Note: the PDK is modified. The flow below ran on ASAP7 with modified .lib files, in which the cells' delays, pin capacitances and power were randomly rescaled. The results are therefore not those of the original ASAP7. The other PDK files (.lef, .gds, wire RC) are unchanged.

## src/rtl/mem_write_checker_sync_fifo.sv

```systemverilog
// sync_fifo: single-clock first-word-fall-through FIFO.
//   clk    in   rising-edge clock
//   reset  in   asynchronous active-low reset (pointers/count cleared)
//   push   in   write wdata; accepted if not full, or if a pop happens the same cycle
//   pop    in   consume head entry; ignored while empty
//   wdata  in   WIDTH-bit entry to write
//   rdata  out  head entry, valid while !empty; driven 0 when empty
//   full   out  DEPTH entries stored
//   empty  out  no entries stored
// DEPTH must be a power of two so the pointers wrap by plain overflow.
module sync_fifo #(
  parameter int WIDTH = 64,
  parameter int DEPTH = 8
) (
  input  logic             clk,
  input  logic             reset,
  input  logic             push,
  input  logic             pop,
  input  logic [WIDTH-1:0] wdata,
  output logic [WIDTH-1:0] rdata,
  output logic             full,
  output logic             empty
);

  localparam int PTR_W = $clog2(DEPTH);
  localparam int CNT_W = PTR_W + 1;

  logic [PTR_W-1:0] wr_ptr_q, wr_ptr_d;
  logic [PTR_W-1:0] rd_ptr_q, rd_ptr_d;
  logic [CNT_W-1:0] count_q, count_d;
  logic [WIDTH-1:0] mem_q [DEPTH];
  logic             do_push, do_pop;

  assign full  = (count_q == CNT_W'(DEPTH));
  assign empty = (count_q == '0);
  assign rdata = empty ? '0 : mem_q[rd_ptr_q];

  // A full FIFO still accepts a push when the head leaves in the same cycle.
  assign do_pop  = pop & ~empty;
  assign do_push = push & (~full | do_pop);

  // NOTE: every variable assigned in always_comb gets a default first, so no latch is inferred.
  always_comb begin
    wr_ptr_d = wr_ptr_q;
    rd_ptr_d = rd_ptr_q;
    count_d  = count_q;
    if (do_push) wr_ptr_d = wr_ptr_q + PTR_W'(1);
    if (do_pop)  rd_ptr_d = rd_ptr_q + PTR_W'(1);
    case ({do_push, do_pop})
      2'b10:   count_d = count_q + CNT_W'(1);
      2'b01:   count_d = count_q - CNT_W'(1);
      default: count_d = count_q;
    endcase
  end

  // NOTE: sequential state uses non-blocking assignments so all flops update together at the edge.
  always_ff @(posedge clk or negedge reset) begin
    if (!reset) begin
      wr_ptr_q <= '0;
      rd_ptr_q <= '0;
      count_q  <= '0;
    end else begin
      wr_ptr_q <= wr_ptr_d;
      rd_ptr_q <= rd_ptr_d;
      count_q  <= count_d;
    end
  end

  // NOTE: storage is deliberately not reset; empty masks rdata, so stale contents are never visible.
  always_ff @(posedge clk) begin
    if (do_push) mem_q[wr_ptr_q] <= wdata;
  end

endmodule : sync_fifo

```

## config.mk

```make
export PLATFORM = asap7
export DESIGN_NAME = sync_fifo
export DESIGN_NICKNAME = d
export VERILOG_FILES = /design/src/rtl/mem_write_checker_sync_fifo.sv
export SDC_FILE = /design/constraint.sdc
export NUM_CORES = 1
export LEC_CHECK = 0
export ABC_AREA = 0
export BUFFER_PORTS_ARGS = -buffer_cell BUFx2_ASAP7_75t_R
export CAP_MARGIN = 20
export CORE_MARGIN = 1.2
export CORE_UTILIZATION = 26
export CORNER = TC
export CTS_CLUSTER_DIAMETER = 30
export DETAILED_ROUTE_END_ITERATION = 10
export PLACE_DENSITY = 0.53
export SETUP_SLACK_MARGIN = 5.0
export SLEW_MARGIN = 20
export SYNTH_ARGS = -nofsm -noshare
export SYNTH_HDL_FRONTEND = slang
export SYNTH_SLANG_ARGS = --single-unit
export TC_NLDM_LIB_FILES = /design/modified/asap7sc7p5t_AO_RVT_TT_nldm_211120.lib /design/modified/asap7sc7p5t_INVBUF_RVT_TT_nldm_220122.lib /design/modified/asap7sc7p5t_OA_RVT_TT_nldm_211120.lib /design/modified/asap7sc7p5t_SIMPLE_RVT_TT_nldm_211120.lib /design/modified/asap7sc7p5t_SEQ_RVT_TT_nldm_220123.lib
```

## constraint.sdc

```tcl
# times in ps, capacitances in fF
create_clock -name clk -period 240 [get_ports clk]
set_input_delay 36 -clock clk [delete_from_list [all_inputs] [get_ports clk]]
set_output_delay 36 -clock clk [all_outputs]
set_load 5 [all_outputs]
```

## asap7_excerpts/config.mk

```make
# Excerpt of asap7/config.mk
# A value set with ?= is a default, which the design's own settings replace.
export DONT_USE_CELLS          = *x1p*_ASAP7* *xp*_ASAP7*
export DONT_USE_CELLS          += SDF* ICG*
export IO_PLACER_H             ?= M4
export IO_PLACER_V             ?= M5
export MIN_ROUTING_LAYER       ?= M2
export MIN_CLK_ROUTING_LAYER   ?= M4
export MAX_ROUTING_LAYER       ?= M7
```

## asap7_excerpts/tech.lef

```lef
# Excerpt of asap7/lef/asap7_tech_1x_201209.lef
LAYER M2
  TYPE ROUTING ;
  DIRECTION HORIZONTAL ;
  WIDTH 0.018 ;
  PITCH 0.045 0.036 ;
END M2
LAYER M3
  TYPE ROUTING ;
  DIRECTION VERTICAL ;
  PITCH 0.036 ;
  WIDTH 0.018 ;
END M3
LAYER M4
  TYPE ROUTING ;
  DIRECTION HORIZONTAL ;
  PITCH 0.048 ;
  WIDTH 0.024 ;
END M4
LAYER M5
  TYPE ROUTING ;
  DIRECTION VERTICAL ;
  PITCH 0.048 ;
  WIDTH 0.024 ;
END M5
LAYER M6
  TYPE ROUTING ;
  DIRECTION HORIZONTAL ;
  PITCH 0.064 ;
  WIDTH 0.032 ;
END M6
LAYER M7
  TYPE ROUTING ;
  DIRECTION VERTICAL ;
  PITCH 0.064 ;
  WIDTH 0.032 ;
  TYPE ROUTING ;
  DIRECTION VERTICAL ;
END M7
# Excerpt of asap7/lef/asap7sc7p5t_28_R_1x_220121a.lef
SITE asap7sc7p5t
  CLASS CORE ;
  SIZE 0.054 BY 0.270 ;
END asap7sc7p5t
```

## asap7_excerpts/setRC.tcl

```tcl
# Excerpt of asap7/setRC.tcl
# kohm/um and fF/um, for estimates until the routed wires are extracted.
set_layer_rc -layer M2 -resistance 4.62311E-02 -capacitance 1.84542E-01
set_layer_rc -layer M3 -resistance 3.63251E-02 -capacitance 1.53955E-01
set_layer_rc -layer M4 -resistance 2.03083E-02 -capacitance 1.89434E-01
set_layer_rc -layer M5 -resistance 1.93005E-02 -capacitance 1.71593E-01
set_layer_rc -layer M6 -resistance 1.18619E-02 -capacitance 1.76146E-01
set_layer_rc -layer M7 -resistance 1.25311E-02 -capacitance 1.47030E-01
set_wire_rc -signal -resistance 3.23151E-02 -capacitance 1.73323E-01
set_wire_rc -clock -resistance 5.13971E-02 -capacitance 1.44549E-01
```

## asap7_excerpts/modified/cells.lib

```liberty
/* Modified .lib (not the original ASAP7 values) */
/* Excerpt of the modified library that the flow read. It holds, for a selection of cell families,
   the type with the most instances after synthesis (run 1). It also covers part of the worst setup
   path after synthesis (run 1). Some of that path's arcs have their delay table, with only the
   index points near the path's slews and loads. Of an arc's conditions, only those that set its
   delay on the path are kept. Further tables are examples, with their first few index points only.
   All files have the units and conditions of the first. Everything else is left out. */
/* /design/modified/asap7sc7p5t_AO_RVT_TT_nldm_211120.lib (modified) */
library (asap7sc7p5t_AO_RVT_TT_nldm_211120) {
  delay_model : table_lookup;
  capacitive_load_unit (1,ff);
  leakage_power_unit : "1pW";
  time_unit : "1ps";
  voltage_unit : "1V";
  input_threshold_pct_fall : 50;
  input_threshold_pct_rise : 50;
  nom_voltage : 0.7;
  output_threshold_pct_fall : 50;
  output_threshold_pct_rise : 50;
  slew_lower_threshold_pct_fall : 10;
  slew_lower_threshold_pct_rise : 10;
  slew_upper_threshold_pct_fall : 90;
  slew_upper_threshold_pct_rise : 90;
  lu_table_template (delay_template_7x7_x1) {
    variable_1 : input_net_transition;
    variable_2 : total_output_net_capacitance;
  }
  power_lut_template (power_template_7x7_x1) {
    variable_1 : input_transition_time;
    variable_2 : total_output_net_capacitance;
  }
  cell (AO21x1_ASAP7_75t_R) {
    area : 0.08748;
    leakage_power () {
      value : 80.0798;
    }
    pin (Y) {
      direction : output;
      function : "(A1 * A2) + (B)";
      timing () {
        related_pin : "B";
        timing_sense : positive_unate;
        timing_type : combinational;
        when : "(!A1 * A2)";
        cell_fall (delay_template_7x7_x1) {
          index_1 ("5, 10");
          index_2 ("0.72, 1.44, 2.88");
          values ( \
            "17.6885, 20.282, 24.7587", \
            "18.7496, 21.3434, 25.8174" \
          );
        }
      }
      internal_power () {
        related_pin : "B";
        when : "(!A1 * !A2)";
        rise_power (power_template_7x7_x1) {
          index_1 ("5, 10, 20");
          index_2 ("0.72, 1.44, 2.88");
          values ( \
            "0.0950077, 0.0988184, 0.101938", \
            "0.0910973, 0.0946928, 0.0979273", \
            "0.0872658, 0.0902961, 0.0943779" \
          );
        }
      }
    }
    pin (A1) {
      direction : input;
      capacitance : 0.556025;
    }
    pin (A2) {
      direction : input;
      capacitance : 0.57002;
    }
    pin (B) {
      direction : input;
      capacitance : 0.570737;
    }
  }
}
/* /design/modified/asap7sc7p5t_INVBUF_RVT_TT_nldm_220122.lib (modified) */
library (asap7sc7p5t_INVBUF_RVT_TT_nldm_211120) {
  lu_table_template (delay_template_7x7_x1) {
    variable_1 : input_net_transition;
    variable_2 : total_output_net_capacitance;
  }
  power_lut_template (power_template_7x7_x1) {
    variable_1 : input_transition_time;
    variable_2 : total_output_net_capacitance;
  }
  cell (BUFx2_ASAP7_75t_R) {
    area : 0.0729;
    leakage_power () {
      value : 90.0412;
    }
    pin (Y) {
      direction : output;
      function : "A";
      timing () {
        related_pin : "A";
        timing_sense : positive_unate;
        timing_type : combinational;
        cell_rise (delay_template_7x7_x1) {
          index_1 ("5, 10");
          index_2 ("1.44, 2.88");
          values ( \
            "10.6262, 12.7067", \
            "11.7417, 13.7784" \
          );
        }
      }
      internal_power () {
        related_pin : "A";
        rise_power (power_template_7x7_x1) {
          index_1 ("5, 10");
          index_2 ("1.44, 2.88");
          values ( \
            "0.187696, 0.196672", \
            "0.18376, 0.191991" \
          );
        }
      }
    }
    pin (A) {
      direction : input;
      capacitance : 0.448794;
    }
  }
  cell (INVx1_ASAP7_75t_R) {
    area : 0.04374;
    leakage_power () {
      value : 40.927;
    }
    pin (Y) {
      direction : output;
      function : "!A";
    }
    pin (A) {
      direction : input;
      capacitance : 0.495942;
    }
  }
  cell (INVx2_ASAP7_75t_R) {
    area : 0.05832;
    pin (Y) {
      direction : output;
      function : "!A";
      timing () {
        related_pin : "A";
        timing_sense : negative_unate;
        timing_type : combinational;
        cell_rise (delay_template_7x7_x1) {
          index_1 ("5, 10, 20");
          index_2 ("5.76, 11.52");
          values ( \
            "8.05849, 14.076", \
            "8.97862, 15.0371", \
            "11.0137, 17.0198" \
          );
        }
      }
    }
    pin (A) {
      direction : input;
      capacitance : 0.954248;
    }
  }
}
/* /design/modified/asap7sc7p5t_OA_RVT_TT_nldm_211120.lib (modified) */
library (asap7sc7p5t_OA_RVT_TT_nldm_211120) {
  lu_table_template (delay_template_7x7_x1) {
    variable_1 : input_net_transition;
    variable_2 : total_output_net_capacitance;
  }
  cell (OA211x2_ASAP7_75t_R) {
    area : 0.11664;
    leakage_power () {
      value : 91.8987;
    }
    pin (Y) {
      direction : output;
      function : "(A1 * B * C) + (A2 * B * C)";
      timing () {
        related_pin : "B";
        timing_sense : positive_unate;
        timing_type : combinational;
        when : "(A1 * A2 * C)";
        cell_fall (delay_template_7x7_x1) {
          index_1 ("5, 10");
          index_2 ("1.44, 2.88, 5.76");
          values ( \
            "27.3702, 30.4973, 35.5112", \
            "28.7316, 31.8849, 36.8693" \
          );
        }
      }
    }
    pin (A1) {
      direction : input;
      capacitance : 0.390474;
    }
    pin (A2) {
      direction : input;
      capacitance : 0.413526;
    }
    pin (B) {
      direction : input;
      capacitance : 0.31505;
    }
    pin (C) {
      direction : input;
      capacitance : 0.323563;
    }
  }
}
/* /design/modified/asap7sc7p5t_SIMPLE_RVT_TT_nldm_211120.lib (modified) */
library (asap7sc7p5t_SIMPLE_RVT_TT_nldm_211120) {
  lu_table_template (delay_template_7x7_x1) {
    variable_1 : input_net_transition;
    variable_2 : total_output_net_capacitance;
  }
  cell (AND2x2_ASAP7_75t_R) {
    area : 0.08748;
    leakage_power () {
      value : 124.322;
    }
    pin (Y) {
      direction : output;
      function : "(A * B)";
    }
    pin (A) {
      direction : input;
      capacitance : 0.338328;
    }
    pin (B) {
      direction : input;
      capacitance : 0.368425;
    }
  }
  cell (AND3x1_ASAP7_75t_R) {
    area : 0.08748;
    pin (Y) {
      direction : output;
      function : "(A * B * C)";
      timing () {
        related_pin : "A";
        timing_sense : positive_unate;
        timing_type : combinational;
        cell_rise (delay_template_7x7_x1) {
          index_1 ("40, 80");
          index_2 ("0.72, 1.44, 2.88");
          values ( \
            "18.2534, 20.5139, 24.372", \
            "22.1409, 24.4059, 28.2956" \
          );
        }
      }
    }
    pin (A) {
      direction : input;
      capacitance : 0.412828;
    }
    pin (B) {
      direction : input;
      capacitance : 0.387111;
    }
    pin (C) {
      direction : input;
      capacitance : 0.386603;
    }
  }
  cell (FAx1_ASAP7_75t_R) {
    area : 0.20412;
    leakage_power () {
      value : 173.995;
    }
    pin (CON) {
      direction : output;
      function : "(!A * !B) + (!A * !CI) + (!B * !CI)";
      timing () {
        related_pin : "CI";
        timing_sense : negative_unate;
        timing_type : combinational;
        when : "(!A * B)";
        cell_rise (delay_template_7x7_x1) {
          index_1 ("20, 40");
          index_2 ("1.44, 2.88");
          values ( \
            "16.5202, 23.0267", \
            "20.2828, 26.7924" \
          );
        }
      }
    }
    pin (SN) {
      direction : output;
      function : "(A * B * !CI) + (A * !B * CI) + (!A * B * CI) + (!A * !B * !CI)";
    }
    pin (A) {
      direction : input;
      capacitance : 1.37022;
    }
    pin (B) {
      direction : input;
      capacitance : 1.49753;
    }
    pin (CI) {
      direction : input;
      capacitance : 1.12084;
    }
  }
  cell (NAND2x1_ASAP7_75t_R) {
    area : 0.08748;
    leakage_power () {
      value : 98.5343;
    }
    pin (Y) {
      direction : output;
      function : "(!A) + (!B)";
      timing () {
        related_pin : "B";
        timing_sense : negative_unate;
        timing_type : combinational;
        cell_fall (delay_template_7x7_x1) {
          index_1 ("10, 20, 40");
          index_2 ("1.44, 2.88, 5.76");
          values ( \
            "8.52783, 11.964, 18.8405", \
            "10.8803, 14.7289, 21.568", \
            "14.0263, 19.2287, 27.1864" \
          );
        }
      }
    }
    pin (A) {
      direction : input;
      capacitance : 0.881263;
    }
    pin (B) {
      direction : input;
      capacitance : 0.881395;
    }
  }
  cell (NOR2x1_ASAP7_75t_R) {
    area : 0.08748;
    leakage_power () {
      value : 90.2691;
    }
    pin (Y) {
      direction : output;
      function : "(!A * !B)";
    }
    pin (A) {
      direction : input;
      capacitance : 0.951292;
    }
    pin (B) {
      direction : input;
      capacitance : 0.966321;
    }
  }
  cell (NOR3x1_ASAP7_75t_R) {
    area : 0.16038;
    pin (Y) {
      direction : output;
      function : "(!A * !B * !C)";
      timing () {
        related_pin : "C";
        timing_sense : negative_unate;
        timing_type : combinational;
        cell_fall (delay_template_7x7_x1) {
          index_1 ("5, 10, 20, 40");
          index_2 ("2.88, 5.76, 11.52");
          values ( \
            "12.1541, 18.1971, 30.1213", \
            "13.2463, 19.3155, 31.2568", \
            "15.3742, 21.4376, 33.268", \
            "19.8749, 25.968, 37.763" \
          );
        }
      }
    }
    pin (A) {
      direction : input;
      capacitance : 1.25005;
    }
    pin (B) {
      direction : input;
      capacitance : 1.2143;
    }
    pin (C) {
      direction : input;
      capacitance : 1.17344;
    }
  }
  cell (OR3x1_ASAP7_75t_R) {
    area : 0.08748;
    leakage_power () {
      value : 103.726;
    }
    pin (Y) {
      direction : output;
      function : "(A) + (B) + (C)";
      timing () {
        related_pin : "A";
        timing_sense : positive_unate;
        timing_type : combinational;
        cell_rise (delay_template_7x7_x1) {
          index_1 ("5, 10");
          index_2 ("0.72, 1.44");
          values ( \
            "7.18454, 8.8371", \
            "8.08942, 9.73885" \
          );
        }
      }
    }
    pin (A) {
      direction : input;
      capacitance : 0.591509;
    }
    pin (B) {
      direction : input;
      capacitance : 0.553062;
    }
    pin (C) {
      direction : input;
      capacitance : 0.553348;
    }
  }
  cell (TIEHIx1_ASAP7_75t_R) {
    area : 0.04374;
    leakage_power () {
      value : 0.824223;
    }
    pin (H) {
      direction : output;
      function : "1";
    }
  }
  cell (XNOR2x1_ASAP7_75t_R) {
    area : 0.17496;
    leakage_power () {
      value : 125.468;
    }
    pin (Y) {
      direction : output;
      function : "(A * B) + (!A * !B)";
      timing () {
        related_pin : "A";
        timing_sense : positive_unate;
        timing_type : combinational;
        when : "B";
        cell_rise (delay_template_7x7_x1) {
          index_1 ("5, 10, 20");
          index_2 ("0.72, 1.44");
          values ( \
            "17.5355, 19.5123", \
            "18.8414, 20.7313", \
            "21.6893, 23.5697" \
          );
        }
      }
    }
    pin (A) {
      direction : input;
      capacitance : 1.10928;
    }
    pin (B) {
      direction : input;
      capacitance : 1.10694;
    }
  }
}
/* /design/modified/asap7sc7p5t_SEQ_RVT_TT_nldm_220123.lib (modified) */
library (asap7sc7p5t_SEQ_RVT_TT_nldm_220123) {
  lu_table_template (delay_template_7x7) {
    variable_1 : input_net_transition;
    variable_2 : total_output_net_capacitance;
  }
  power_lut_template (passive_power_template_7x1) {
    variable_1 : input_transition_time;
  }
  cell (DFFASRHQNx1_ASAP7_75t_R) {
    area : 0.37908;
    pin (QN) {
      direction : output;
      function : "IQN";
      timing () {
        related_pin : "CLK";
        timing_sense : non_unate;
        timing_type : rising_edge;
        cell_rise (delay_template_7x7) {
          index_1 ("5, 10");
          index_2 ("2.88, 5.76");
          values ( \
            "60.4515, 73.5711", \
            "62.0593, 75.1797" \
          );
        }
      }
    }
    pin (CLK) {
      direction : input;
      capacitance : 0.361061;
    }
    pin (D) {
      direction : input;
      capacitance : 0.43811;
    }
    pin (RESETN) {
      direction : input;
      capacitance : 0.577036;
    }
    pin (SETN) {
      direction : input;
      capacitance : 0.841971;
    }
    ff (IQN,IQNN) {
      clear : "!SETN";
      clocked_on : "CLK";
      next_state : "!D";
      preset : "!RESETN";
    }
  }
  cell (DFFHQNx1_ASAP7_75t_R) {
    area : 0.2916;
    leakage_power () {
      value : 227.44;
    }
    pin (QN) {
      direction : output;
      function : "IQN";
    }
    pin (CLK) {
      direction : input;
      capacitance : 0.370294;
      internal_power () {
        when : "(!D * !QN)";
        fall_power (passive_power_template_7x1) {
          index_1 ("5, 10");
          values ( \
            "0.946831, 0.941168" \
          );
        }
      }
    }
    pin (D) {
      direction : input;
      capacitance : 0.435881;
    }
    ff (IQN,IQNN) {
      clocked_on : "CLK";
      next_state : "!D";
    }
  }
}
```

Results with the modified .lib:
==> The excerpt's cells in the synthesized netlist (run 1) <==
{ "synth_cells_by_type": {"columns": ["cell", "count", "area_um2"], "rows": [
  ["AO21x1", 524, 45.840],
  ["DFFHQNx1", 512, 149.299],
  ["BUFx2", 271, 19.756],
  ["INVx1", 203, 8.879],
  ["AND2x2", 140, 12.247],
  ["AND3x1", 132, 11.547],
  ["NAND2x1", 132, 11.547],
  ["OA211x2", 130, 15.163],
  ["OR3x1", 66, 5.774],
  ["DFFASRHQNx1", 10, 3.791],
  ["XNOR2x1", 2, 0.350],
  ["NOR2x1", 2, 0.175],
  ["FAx1", 1, 0.204],
  ["NOR3x1", 1, 0.160],
  ["INVx2", 1, 0.058],
  ["TIEHIx1", 1, 0.044],
  ["other types (21)", 788, 92.670],
  ["all cells", 2916, 377.505]
]} }

==> Slew, load and delay along the worst setup path after synthesis (run 1) <==
OpenSTA, ideal clock, no wires.
{ "synth_path_start": {"path_type": "reg-to-reg", "launch_clock_arrival_ps": 0.0} }
{ "synth_path_arcs": {"columns": ["cell", "pins", "edge_in_out", "input_slew_ps", "load_cap_fF", "cell_delay_ps", "out_arrival_ps"], "rows": [
  ["DFFASRHQNx1", "CLK -> QN", "rise -> rise", 0.0, 4.77, 67.5, 67.5],
  ["AND3x1", "A -> Y", "rise -> rise", 51.2, 1.28, 21.1, 88.6],
  ["NAND2x1", "B -> Y", "rise -> fall", 10.9, 1.95, 10.0, 98.5],
  ["INVx2", "A -> Y", "fall -> rise", 13.2, 7.62, 11.6, 110.1],
  ["NOR3x1", "C -> Y", "rise -> fall", 18.7, 4.30, 18.1, 128.2],
  ["FAx1", "CI -> CON", "fall -> rise", 25.1, 2.28, 21.3, 149.5],
  ["INVx1", "A -> Y", "rise -> fall", 34.2, 0.31, 5.3, 154.8],
  ["OA211x2", "B -> Y", "fall -> fall", 5.6, 0.57, 25.6, 180.4],
  ["AO21x1", "B -> Y", "fall -> fall", 9.8, 0.44, 17.7, 198.1],
  ["AO32x1", "B1 -> Y", "fall -> fall", 6.9, 0.44, 23.2, 221.3]
]} }
{ "synth_path_end": {"arrival_time_ps": 221.3, "t_required_ps": 232.2, "slack_ps": 10.8} }

Results with the modified .lib:
==> results.yml, run 1 <==
run_status:
  status: "finished with violations"
  failed_checks: "setup timing"
layout:
  postLayoutCellArea_um2: 411.5
  syn2layout_area_growth_pct: 8.999
  post_route_cells_drive_above_1_share_pct: 29.24
  commonest_non_fill_non_tap_cells_in_the_layout: "AO21x1_ASAP7_75t_R, DFFHQNx1_ASAP7_75t_R, AOI21x1_ASAP7_75t_R, INVx1_ASAP7_75t_R, BUFx2_ASAP7_75t_R"
  final_common_cell: "AO21x1_ASAP7_75t_R"
  finalNetCount: 3021
  number_of_antenna_cells_inserted: 0
grt:
  largest_net_degree_at_the_start_of_global_routing: 65
  via_count_of_the_first_global_routing_pass: 23080
  grt_pass1_wl_um: 14840
  globalRoute.totalOverflow: 0
  grt_usage_pct: 7.234
sta:
  fin_worst_hold_slack_ps: 6.057
  rsz0062_at_grt: "yes"
  fin_skew_ps: 7.683
  max_slew.worst_pin.slew_ps: 121.1
  fmaxAchievable_mhz: 3406
  fin_tns_setup_ps: -2335
  layout_setup_ws_ps: -53.61
  timing.final.crit_period_ps: 293.6
  setup-violations-final: 64
  maxSlewViolCount: 0
  timing.final.crit_share_pct: 122.3
  maxSlewHeadroom_pct: 62.16
  timing_hold_violations_final: 0
cts:
  inserted_clock_buffers: 30
  worstSkewPairLatency_ps: 61
  cts.sinks: 522
  clock_path_buffers: 3
  cts_tree: "done"
  buffer_cell_driving_the_clock_tree_root: "BUFx8_ASAP7_75t_R"
  path_clk_slew_ps: 11
  htree_levels: 1
pwr:
  net-switching-power_uw: 5885
  cellInternalPower_uw: 14760
  leakagePower_uw: 0.2788
  combinationalPowerShare_pct: 45.3
  p_seq_share_pct: 45.2
  switching_share_pct: 28.51
  power.total_uw: 20640
  pwr_density_cell_mw_per_mm2: 50170
  worst_ir_drop_vdd_mv: 15.15
  share_clk_of_total_power_pct: 9.5
yosys:
  syn_area_per_cell_um2: 0.1295
  yosysWarnings: 1
  postSynthRegisterBits: 522
  yosys.area.top_type: "DFFHQNx1_ASAP7_75t_R"
  yosysUniqueCellTypes: 37
  ys_seq_area_share_pct: 40.55
  postSynthCellCount: 2916
  post_synth_instance_area_um2: 377.5
  synth_top_cell_area_share_pct: 39.55
  top_cells_by_area_synth: "DFFHQNx1_ASAP7_75t_R, AOI21x1_ASAP7_75t_R, AO21x1_ASAP7_75t_R, BUFx2_ASAP7_75t_R, OA211x2_ASAP7_75t_R"
route:
  ant_nets: 0
  drt_pre_antenna_iters: 3
  via_count: 26620
  wl_per_cell_um: 3.126
  remaining_drc_errors: 0
  viasPerCell: 8.003
  drt_first_iter_violations: 556
  routed_wirelength_um: 10400
critical_path:
  startpoint_type_of_the_worst_setup_path: "flip-flop"
  data_required_time_at_the_worst_endpoint_ps: 204
  timing.critical_path.arrival_ps: 258
  critical_path_class: "reg2out"
  reg2regPathDepth: 5
  end_kind: "output port"
  cp_max_fo: 44
place:
  numPortBuffers: 133
  placedInstanceArea_um2: 381.6
  dpl.hpwl_um: 6588
  place.gp.congestion: 0.5454
  preCtsSetupSlack_ps: 17.31
die:
  boundaryPins: 134
  fp-row-count: 140
  die_area_mm2: 0.001641
  initial_core_util_pct: 26.27
  core_mm2: 0.001437
  chipWidth_um: 40.50
  fp.dieH_um: 40.50
min_path:
  worst_min_delay_path_class: "in2reg"
  whs_path_depth: 3
job:
  cap_viol_max_count: 0
[registers in the layout, summed over array words and instances, names as in the netlist]
signal    cells
mem_q       512
count_q       4
rd_ptr_q      3
wr_ptr_q      3
[worst paths after layout]
check,to,slack (ps),from
max in group asynchronous,rd_ptr_q[2],206,reset
setup reg to reg,mem_q[3][0],11,count_q[2]
min in group asynchronous,count_q[0],13,reset
hold / removal,mem_q[3][7],6,wdata[7]
hold reg to reg,mem_q[6][60],55,mem_q[6][60]
setup / recovery,rdata[37],-54,rd_ptr_q[0]
[power by group through the flow]
stage | registers, uW | logic [uW] | clock network, uW
finish | 9330 | 9350 | 1970
global route | 9410 | 9800 | 2060
global placement | 9430 | 8380 | 0
CTS | 9330 | 9090 | 1990
floorplan | 9340 | 7450 | 0
detailed placement | 9430 | 8410 | 0
[area by class of cell]
cell class,instances,area (um2)
Tap cell,351,10.24
Timing Repair Buffer,395,42.21
Clock buffer,51,12.39
Tie cell,10,0.4374
Inverter,204,9.040
Fill cell,6431,1026
Sequential cell,522,153.1
Multi-Input combinational cell,1789,183.6
Clock inverter,4,0.5103
[critical path: stages (launching register included)]
cell	delay, ps
DFFASRHQNx1_ASAP7_75t_R	49
BUFx3_ASAP7_75t_R	16
BUFx12f_ASAP7_75t_R	12
BUFx12f_ASAP7_75t_R	12
AND2x2_ASAP7_75t_R	21
AO21x1_ASAP7_75t_R	20
AOI22x1_ASAP7_75t_R	12
AND3x1_ASAP7_75t_R	19
BUFx6f_ASAP7_75t_R	12
[cell usage after synthesis (all sizes together)]
master	number
NAND2	133
AO32	1
OR4	2
AND3	132
OA211	130
AO21	643
NOR2	2
TIEHI	1
AOI21	449
OR3	66
XNOR2	3
AOI22	64
AND4	9
AND2	140
DFFASRHQN	10
DFFHQN	512
OR2	2
AOI211	1
XOR2	2
INV	204
AO211	1
BUF	400
NOR3	1
OAI21	2
OA31	1
NAND3	1
FA	1
OA21	3
[stage by stage]
stage	std cells	utilization (%)
after floorplan	2925	-
after global placement	3175	26.56
after detailed placement	3175	26.56
after CTS	3316	28.27
after global routing	3326	28.63
final	3326	28.63
[per-layer routing]
metal	up-vias	GRT usage [%]	wire length (um)
M2	15360	17.92	4443
M3	1176	14.79	5063
M7	-	0	0
M6	0	0	0
M1	9936	-	-
M4	145	1.210	689
M5	0	1.075	200
[kinds of logic after synthesis]
| family | synth area share, % |
|---|---|
| XOR/XNOR | 0.2201 |
| adder cells (fa/ha/maj) | 0.05407 |
| buffers and inverters | 11.66 |
| flip-flops | 40.55 |
| AO/OA/AOI/OAI | 36.06 |
| other | 0.01159 |
| AND/OR/NAND/NOR | 11.44 |
[what timing repair did]
action	CTS	global route
setup buffers	1	4
hold buffers	82	1
pin swaps	45	66
gates resized for setup	139	93
gates cloned	3	5
endpoints found under the hold margin	512	1
endpoints found under the setup margin	64	78
Note: power is estimated with default switching activity, not from simulation.
==> run 2: changes to the inputs <==
PLACE_DENSITY = 0.54   (was 0.53)
clock period = 250 ps   (was 240 ps; I/O delays follow)
Results with the modified .lib:
==> run 2 against run 1 <==
  * The flow still finishes with violations (setup timing)
  * First-iteration DRC count fell by 4.5%
  * Clock power rose by 4%
  * Clock-buffer cell count did not move
  * Via count fell by 0.91%
  * Global-route usage rose by 0.21 points
  * Clock skew fell by 3.1 ps
  * Non-clock buffer count fell by 17
  * Critical endpoint is now rdata[7]
  * Largest cell class unchanged
  * Largest power group unchanged
==> results.yml, run 2 (synthesis results as in run 1) <==
route:
  drt_first_iter_violations: 531
  detailroute.wirelength.m3_um: 5027
  ant_nets: 0
  routedLengthm2_um: 4512
  m4_length_um: 793
  wl_per_cell_um: 3.178
  drt_pre_antenna_iters: 4
  remaining_drc_errors: 0
  routed_wirelength_um: 10540
  via_count: 26380
  viasPerCell: 7.954
layout:
  final_common_cell: "AO21x1_ASAP7_75t_R"
  largest_registers: "mem_q x512, count_q x4"
  largest_register_ffs: 512
  finalNetCount: 3008
  syn2layout_area_growth_pct: 10.73
  commonest_non_fill_non_tap_cells_in_the_layout: "AO21x1_ASAP7_75t_R, DFFHQNx1_ASAP7_75t_R, AOI21x1_ASAP7_75t_R, INVx1_ASAP7_75t_R, BUFx6f_ASAP7_75t_R"
  post_route_cells_drive_above_1_share_pct: 29.27
  final_core_util_pct: 29.09
  regMostFlops: "mem_q"
  number_of_antenna_cells_inserted: 0
die:
  fp-row-count: 140
  boundaryPins: 134
  die_area_mm2: 0.001641
  core_mm2: 0.001437
  chipWidth_um: 40.50
  fp.dieH_um: 40.50
  initial_core_util_pct: 26.27
critical_path:
  master_of_the_slowest_instance_on_the_critical_path: "DFFASRHQNx1_ASAP7_75t_R"
  number_of_logic_stages_on_the_critical_path_including_buffering: 8
  data_required_time_at_the_worst_endpoint_ps: 213
  critical_path.most_common_cell: "BUFx12f_ASAP7_75t_R"
  reg2regPathDepth: 7
  timing.critical_path.arrival_ps: 237
  reg2reg_slack_ps: 17
  critical_path.max_stage_delay_ps: 48
  crit_chain: "BUFx3 > BUFx12f > BUFx12f > NAND2x1 > OA211x2 > OR3x1 > AND3x4 > BUFx6f"
  startpoint_type_of_the_worst_setup_path: "flip-flop"
  end_kind: "output port"
  timing.critical_path.max_delay_family: "buffers and inverters"
  cp_max_fo: 28
  critical_path_class: "reg2out"
  critical_path.n_buffers_inverters: 4
sta:
  timing.final.crit_period_ps: 274.6
  max_slew.worst_pin.slew_ps: 109.7
  maxSlewViolCount: 0
  layout_setup_ws_ps: -24.60
  timing.final.crit_share_pct: 109.8
  fin_tns_setup_ps: -1256
  rsz0062_at_grt: "yes"
  fmaxAchievable_mhz: 3642
  timing_hold_violations_final: 0
  fin_skew_ps: 4.539
  setup-violations-final: 64
  maxSlewHeadroom_pct: 65.71
place:
  dpl.hpwl_um: 6591
  numPortBuffers: 133
  place.gp.congestion: 0.5420
  preCtsSetupSlack_ps: 17.75
pwr:
  p_seq_share_pct: 43.8
  leakagePower_uw: 0.2840
  net-switching-power_uw: 5767
  switching_share_pct: 28.18
  share_clk_of_total_power_pct: 10.0
  combinationalPowerShare_pct: 46.2
  cellInternalPower_uw: 14700
  worst_ir_drop_vdd_mv: 13.82
  pwr_density_cell_mw_per_mm2: 48950
cts:
  worstSkewPairLatency_ps: 54
  buffer_cell_driving_the_clock_tree_root: "BUFx8_ASAP7_75t_R"
  htree_levels: 2
  cts_tree: "done"
  clock_path_buffers: 3
  inserted_clock_buffers: 34
  path_clk_slew_ps: 13
  cts.sinks: 522
min_path:
  whs_path_depth: 2
  worst_min_delay_path_class: "in2reg"
job:
  cap_viol_max_count: 0
grt:
  largest_net_degree_at_the_start_of_global_routing: 60
  via_count_of_the_first_global_routing_pass: 23150
  grt_pass1_wl_um: 15080
  grt_usage_pct: 7.446
  globalRoute.totalOverflow: 0
run_status:
  status: "finished with violations"
  failed_checks: "setup timing"
[run 2: cell count changes in the layout (fill, tap and decap cells not counted), sizes merged]
cell and delta:
BUF -17, CKINVDC +2, INV +5
[run 2: worst register-to-register path: stages, from the launching register on]
cell                     delay (ps)
DFFASRHQNx1_ASAP7_75t_R          49
BUFx3_ASAP7_75t_R                16
NAND3x2_ASAP7_75t_R              20
OR3x1_ASAP7_75t_R                31
BUFx6f_ASAP7_75t_R               25
BUFx6f_ASAP7_75t_R               28
AOI21x1_ASAP7_75t_R              38
AO21x1_ASAP7_75t_R               20
[run 2: per-stage QoR]
stage | hold WS [ps] | instance area, um2 | instances | power (uW)
2_1_floorplan | 17.82 | 377.9 | 2925 | 16120
3_3_place_gp | 33.24 | 381.8 | 3171 | 17190
3_5_place_dp | 33.20 | 381.8 | 3171 | 17220
4_1_cts | 0.3508 | 413.8 | 3308 | 20360
5_1_grt | 0.6867 | 418.0 | 3316 | 21090
6_report | 4.836 | 418.0 | 3316 | 20460
[run 2: power by group through the flow]
stage	combinational [uW]	sequential, uW	clock (uW)
floorplan	7150	8970	0
global placement	8140	9050	0
detailed placement	8170	9060	0
CTS	9310	8970	2080
global route	9900	9040	2150
finish	9450	8960	2050
[run 2: cell type report]
type,count,area [um2]
fillers,6353,1019
multi-input cells,1789,185.1
flip-flops and latches,522,153.1
repair buffers,378,45.30
clock buffers,51,13.38
well taps,351,10.24
inverters,204,9.040
clock inverters,11,1.429
tie cells,10,0.4374
[run 2: worst paths after layout]
check / startpoint / end
min in group asynchronous: reset / count_q[0]
worst max-delay path: rd_ptr_q[0] / rdata[7]
worst min register to register: mem_q[6][10] / mem_q[6][10]
max in group asynchronous: reset / wr_ptr_q[0]
worst min-delay path: wdata[39] / mem_q[7][39]
worst max register to register: count_q[2] / mem_q[2][28]
[run 2: layer usage]
layer / vias to the layer above / share of wire, % / global-route usage (%)
M1: 9914 / - / -
M2: 15150 / 43 / 18.36
M3: 1168 / 48 / 14.88
M4: 145 / 7.5 / 1.748
M5: 2 / 1.9 / 1.137
M6: 2 / 0 / 0
M7: - / 0 / 0
[run 2: timing repair]
action	4_1_cts	5_1_grt
resized for setup	248	67
endpoints found under the hold margin	217	0
setup buffers	12	1
cloned	10	8
hold buffers	53	0
endpoints found under the setup margin	64	64
pin swaps	55	54
==> run 3: changes to the inputs <==
CORE_UTILIZATION = 55   (was 26)
PLACE_DENSITY = 0.87   (was 0.54)
Results with the modified .lib:
==> run 3 against run 2 <==
  * The flow still finishes with violations (setup timing)
  * Combinational power fell by 15%
  * Critical path depth is 1 lower
  * Final cell count decreased by 5.7%
  * Design area shrank 6.5%
  * First-iteration DRC count increased by 37%
  * Via count is 0.91% higher
  * Die area shrank 50%
  * Largest power group is now registers
  * Total power shrank 8.5%
  * Maximum frequency down 7.6%
  * Clock power fell by 18%
==> results.yml, run 3 (synthesis results as in run 1) <==
sta:
  fin_tns_setup_ps: -2019
  setup-violations-final: 64
  timing.final.crit_share_pct: 118.9
  rsz0062_at_grt: "yes"
  maxSlewViolCount: 0
  fin_skew_ps: 6.107
  max_slew.worst_pin.slew_ps: 139.5
  fmaxAchievable_mhz: 3365
  layout_setup_ws_ps: -47.16
  maxSlewHeadroom_pct: 56.42
  timing.final.crit_period_ps: 297.2
  timing_hold_violations_final: 0
grt:
  global_route.usage.m3_pct: 26.42
  grt_usage_pct: 12.16
  gr-usage-m4_pct: 1.988
  globalRoute.busiestLayer: "M2"
  grt_pass1_wl_um: 13120
  grt.m2_usage_pct: 28.49
  globalRoute.totalOverflow: 0
  largest_net_degree_at_the_start_of_global_routing: 66
  via_count_of_the_first_global_routing_pass: 24160
cts:
  inserted_clock_buffers: 29
  cts.sinks: 522
  path_clk_slew_ps: 10
  worstSkewPairLatency_ps: 57
  buffer_cell_driving_the_clock_tree_root: "BUFx8_ASAP7_75t_R"
  cts_tree: "done"
  htree_levels: 1
  clock_path_buffers: 3
layout:
  regMostFlops: "mem_q"
  final.fill_count: 3207
  post_route_cells_drive_above_1_share_pct: 26.72
  postLayoutCellArea_um2: 390.9
  number_of_antenna_cells_inserted: 0
  largest_register_ffs: 512
  final_common_cell: "AO21x1_ASAP7_75t_R"
  syn2layout_area_growth_pct: 3.557
  commonest_non_fill_non_tap_cells_in_the_layout: "AO21x1_ASAP7_75t_R, DFFHQNx1_ASAP7_75t_R, AOI21x1_ASAP7_75t_R, INVx1_ASAP7_75t_R, BUFx2_ASAP7_75t_R"
  largest_registers: "mem_q x512, count_q x4"
  final_core_util_pct: 57.71
  finalNetCount: 2934
pwr:
  pwr_density_cell_mw_per_mm2: 47910
  cellInternalPower_uw: 13270
  p_seq_share_pct: 47.9
  net-switching-power_uw: 5453
  power.total_uw: 18730
  share_clk_of_total_power_pct: 9.0
  combinationalPowerShare_pct: 43.1
  worst_ir_drop_vdd_mv: 14.20
  switching_share_pct: 29.12
  leakagePower_uw: 0.2591
route:
  viasPerCell: 8.515
  wl_per_cell_um: 2.741
  drt_first_iter_violations: 726
  drt_pre_antenna_iters: 6
  routed_wirelength_um: 8568
  remaining_drc_errors: 0
  via_count: 26620
  ant_nets: 0
critical_path:
  reg2reg_slack_ps: 22
  data_required_time_at_the_worst_endpoint_ps: 213
  critical_path_class: "reg2out"
  end_kind: "output port"
  startpoint_type_of_the_worst_setup_path: "flip-flop"
  reg2reg_to: "mem_q[7][50]"
  timing.critical_path.arrival_ps: 260
  timing.critical_path.from: "rd_ptr_q[0]"
  cp_max_fo: 62
  reg2regPathDepth: 6
  crit_end: "rdata[52]"
  worst_flop_to_flop_path_startpoint: "count_q[2]"
die:
  chipWidth_um: 28.60
  die_area_um2: 817.8
  fp-row-count: 96
  core_um2: 677.4
  boundaryPins: 134
  initial_core_util_pct: 55.72
  fp.dieH_um: 28.60
run_status:
  failed_checks: "setup timing"
  status: "finished with violations"
place:
  placedInstanceArea_um2: 372.1
  place.gp.congestion: 0.5796
  numPortBuffers: 133
  preCtsSetupSlack_ps: 16.21
  dpl.hpwl_um: 5329
job:
  cap_viol_max_count: 0
min_path:
  worst_min_delay_path_class: "in2reg"
==> run 3: changes by cell type in the layout (fill, tap and decap cells not counted), sizes merged <==
cell	before	now
BUF	429	349
CKINVDC	2	0
INV	213	215
==> run 3: metal layers <==
metal | vias up | wire [um]
M6 | 0 | 3
M7 | - | 0
M1 | 9760 | -
M5 | 4 | 189
M3 | 2238 | 4380
M2 | 14420 | 2711
M4 | 200 | 1282
==> run 3: area by class of cell <==
type | count | area [um2] | area share [%]
Clock buffer | 40 | 10.37 | 2.652
Clock inverter | 11 | 0.9769 | 0.2499
Inverter | 204 | 8.952 | 2.290
Multi-Input combinational cell | 1789 | 180.8 | 46.26
Sequential cell | 522 | 153.1 | 39.16
Tap cell | 241 | 7.028 | 1.798
Tie cell | 10 | 0.4374 | 0.1119
Timing Repair Buffer | 309 | 29.25 | 7.481
==> run 3: critical path: stages (launching register included) <==
cell and delay [ps]:
DFFASRHQNx1_ASAP7_75t_R 52, BUFx10_ASAP7_75t_R 19, BUFx12f_ASAP7_75t_R 17, AND2x2_ASAP7_75t_R 22
AO21x1_ASAP7_75t_R 20, AOI22x1_ASAP7_75t_R 12, AND3x1_ASAP7_75t_R 15, BUFx2_ASAP7_75t_R 16
==> run 3: worst min-delay path by stage <==
stage                         start  depth (start not counted)  slack, ps           end
final                     wdata[12]                          2          3  mem_q[1][12]
after global routing      wdata[48]                          2       0.05  mem_q[5][48]
after CTS                  wdata[2]                          2       0.02   mem_q[1][2]
after detailed placement      reset                          1         32    count_q[0]
after global placement        reset                          1         32    count_q[0]
after floorplan               reset                          0         18    count_q[0]
==> run 3: power by group through the flow <==
stage / registers [uW] / logic [uW] / clock network, uW
floorplan: 8970 / 7150 / 0
global placement: 9030 / 7650 / 0
detailed placement: 9080 / 7770 / 0
CTS: 8970 / 8000 / 1690
global route: 9040 / 8380 / 1760
finish: 8970 / 8060 / 1690
==> run 3: what timing repair did <==
item | 4_1_cts | 5_1_grt
endpoints found under the setup margin | 64 | 64
gates resized for setup | 56 | 30
setup buffers | 5 | 0
hold buffers | 50 | 11
cloned | 2 | 0
hold endpoints to repair | 166 | 24
pin swaps | 36 | 27
==> run 3: per-stage QoR <==
| step | hold slack, ps | instances |
|---|---|---|
| finish | 3.119 | 3126 |
| global route | 0.05154 | 3126 |
| CTS | 0.02091 | 3115 |
| detailed placement | 32.33 | 3007 |
| global placement | 32.20 | 3007 |
| floorplan | 17.82 | 2925 |
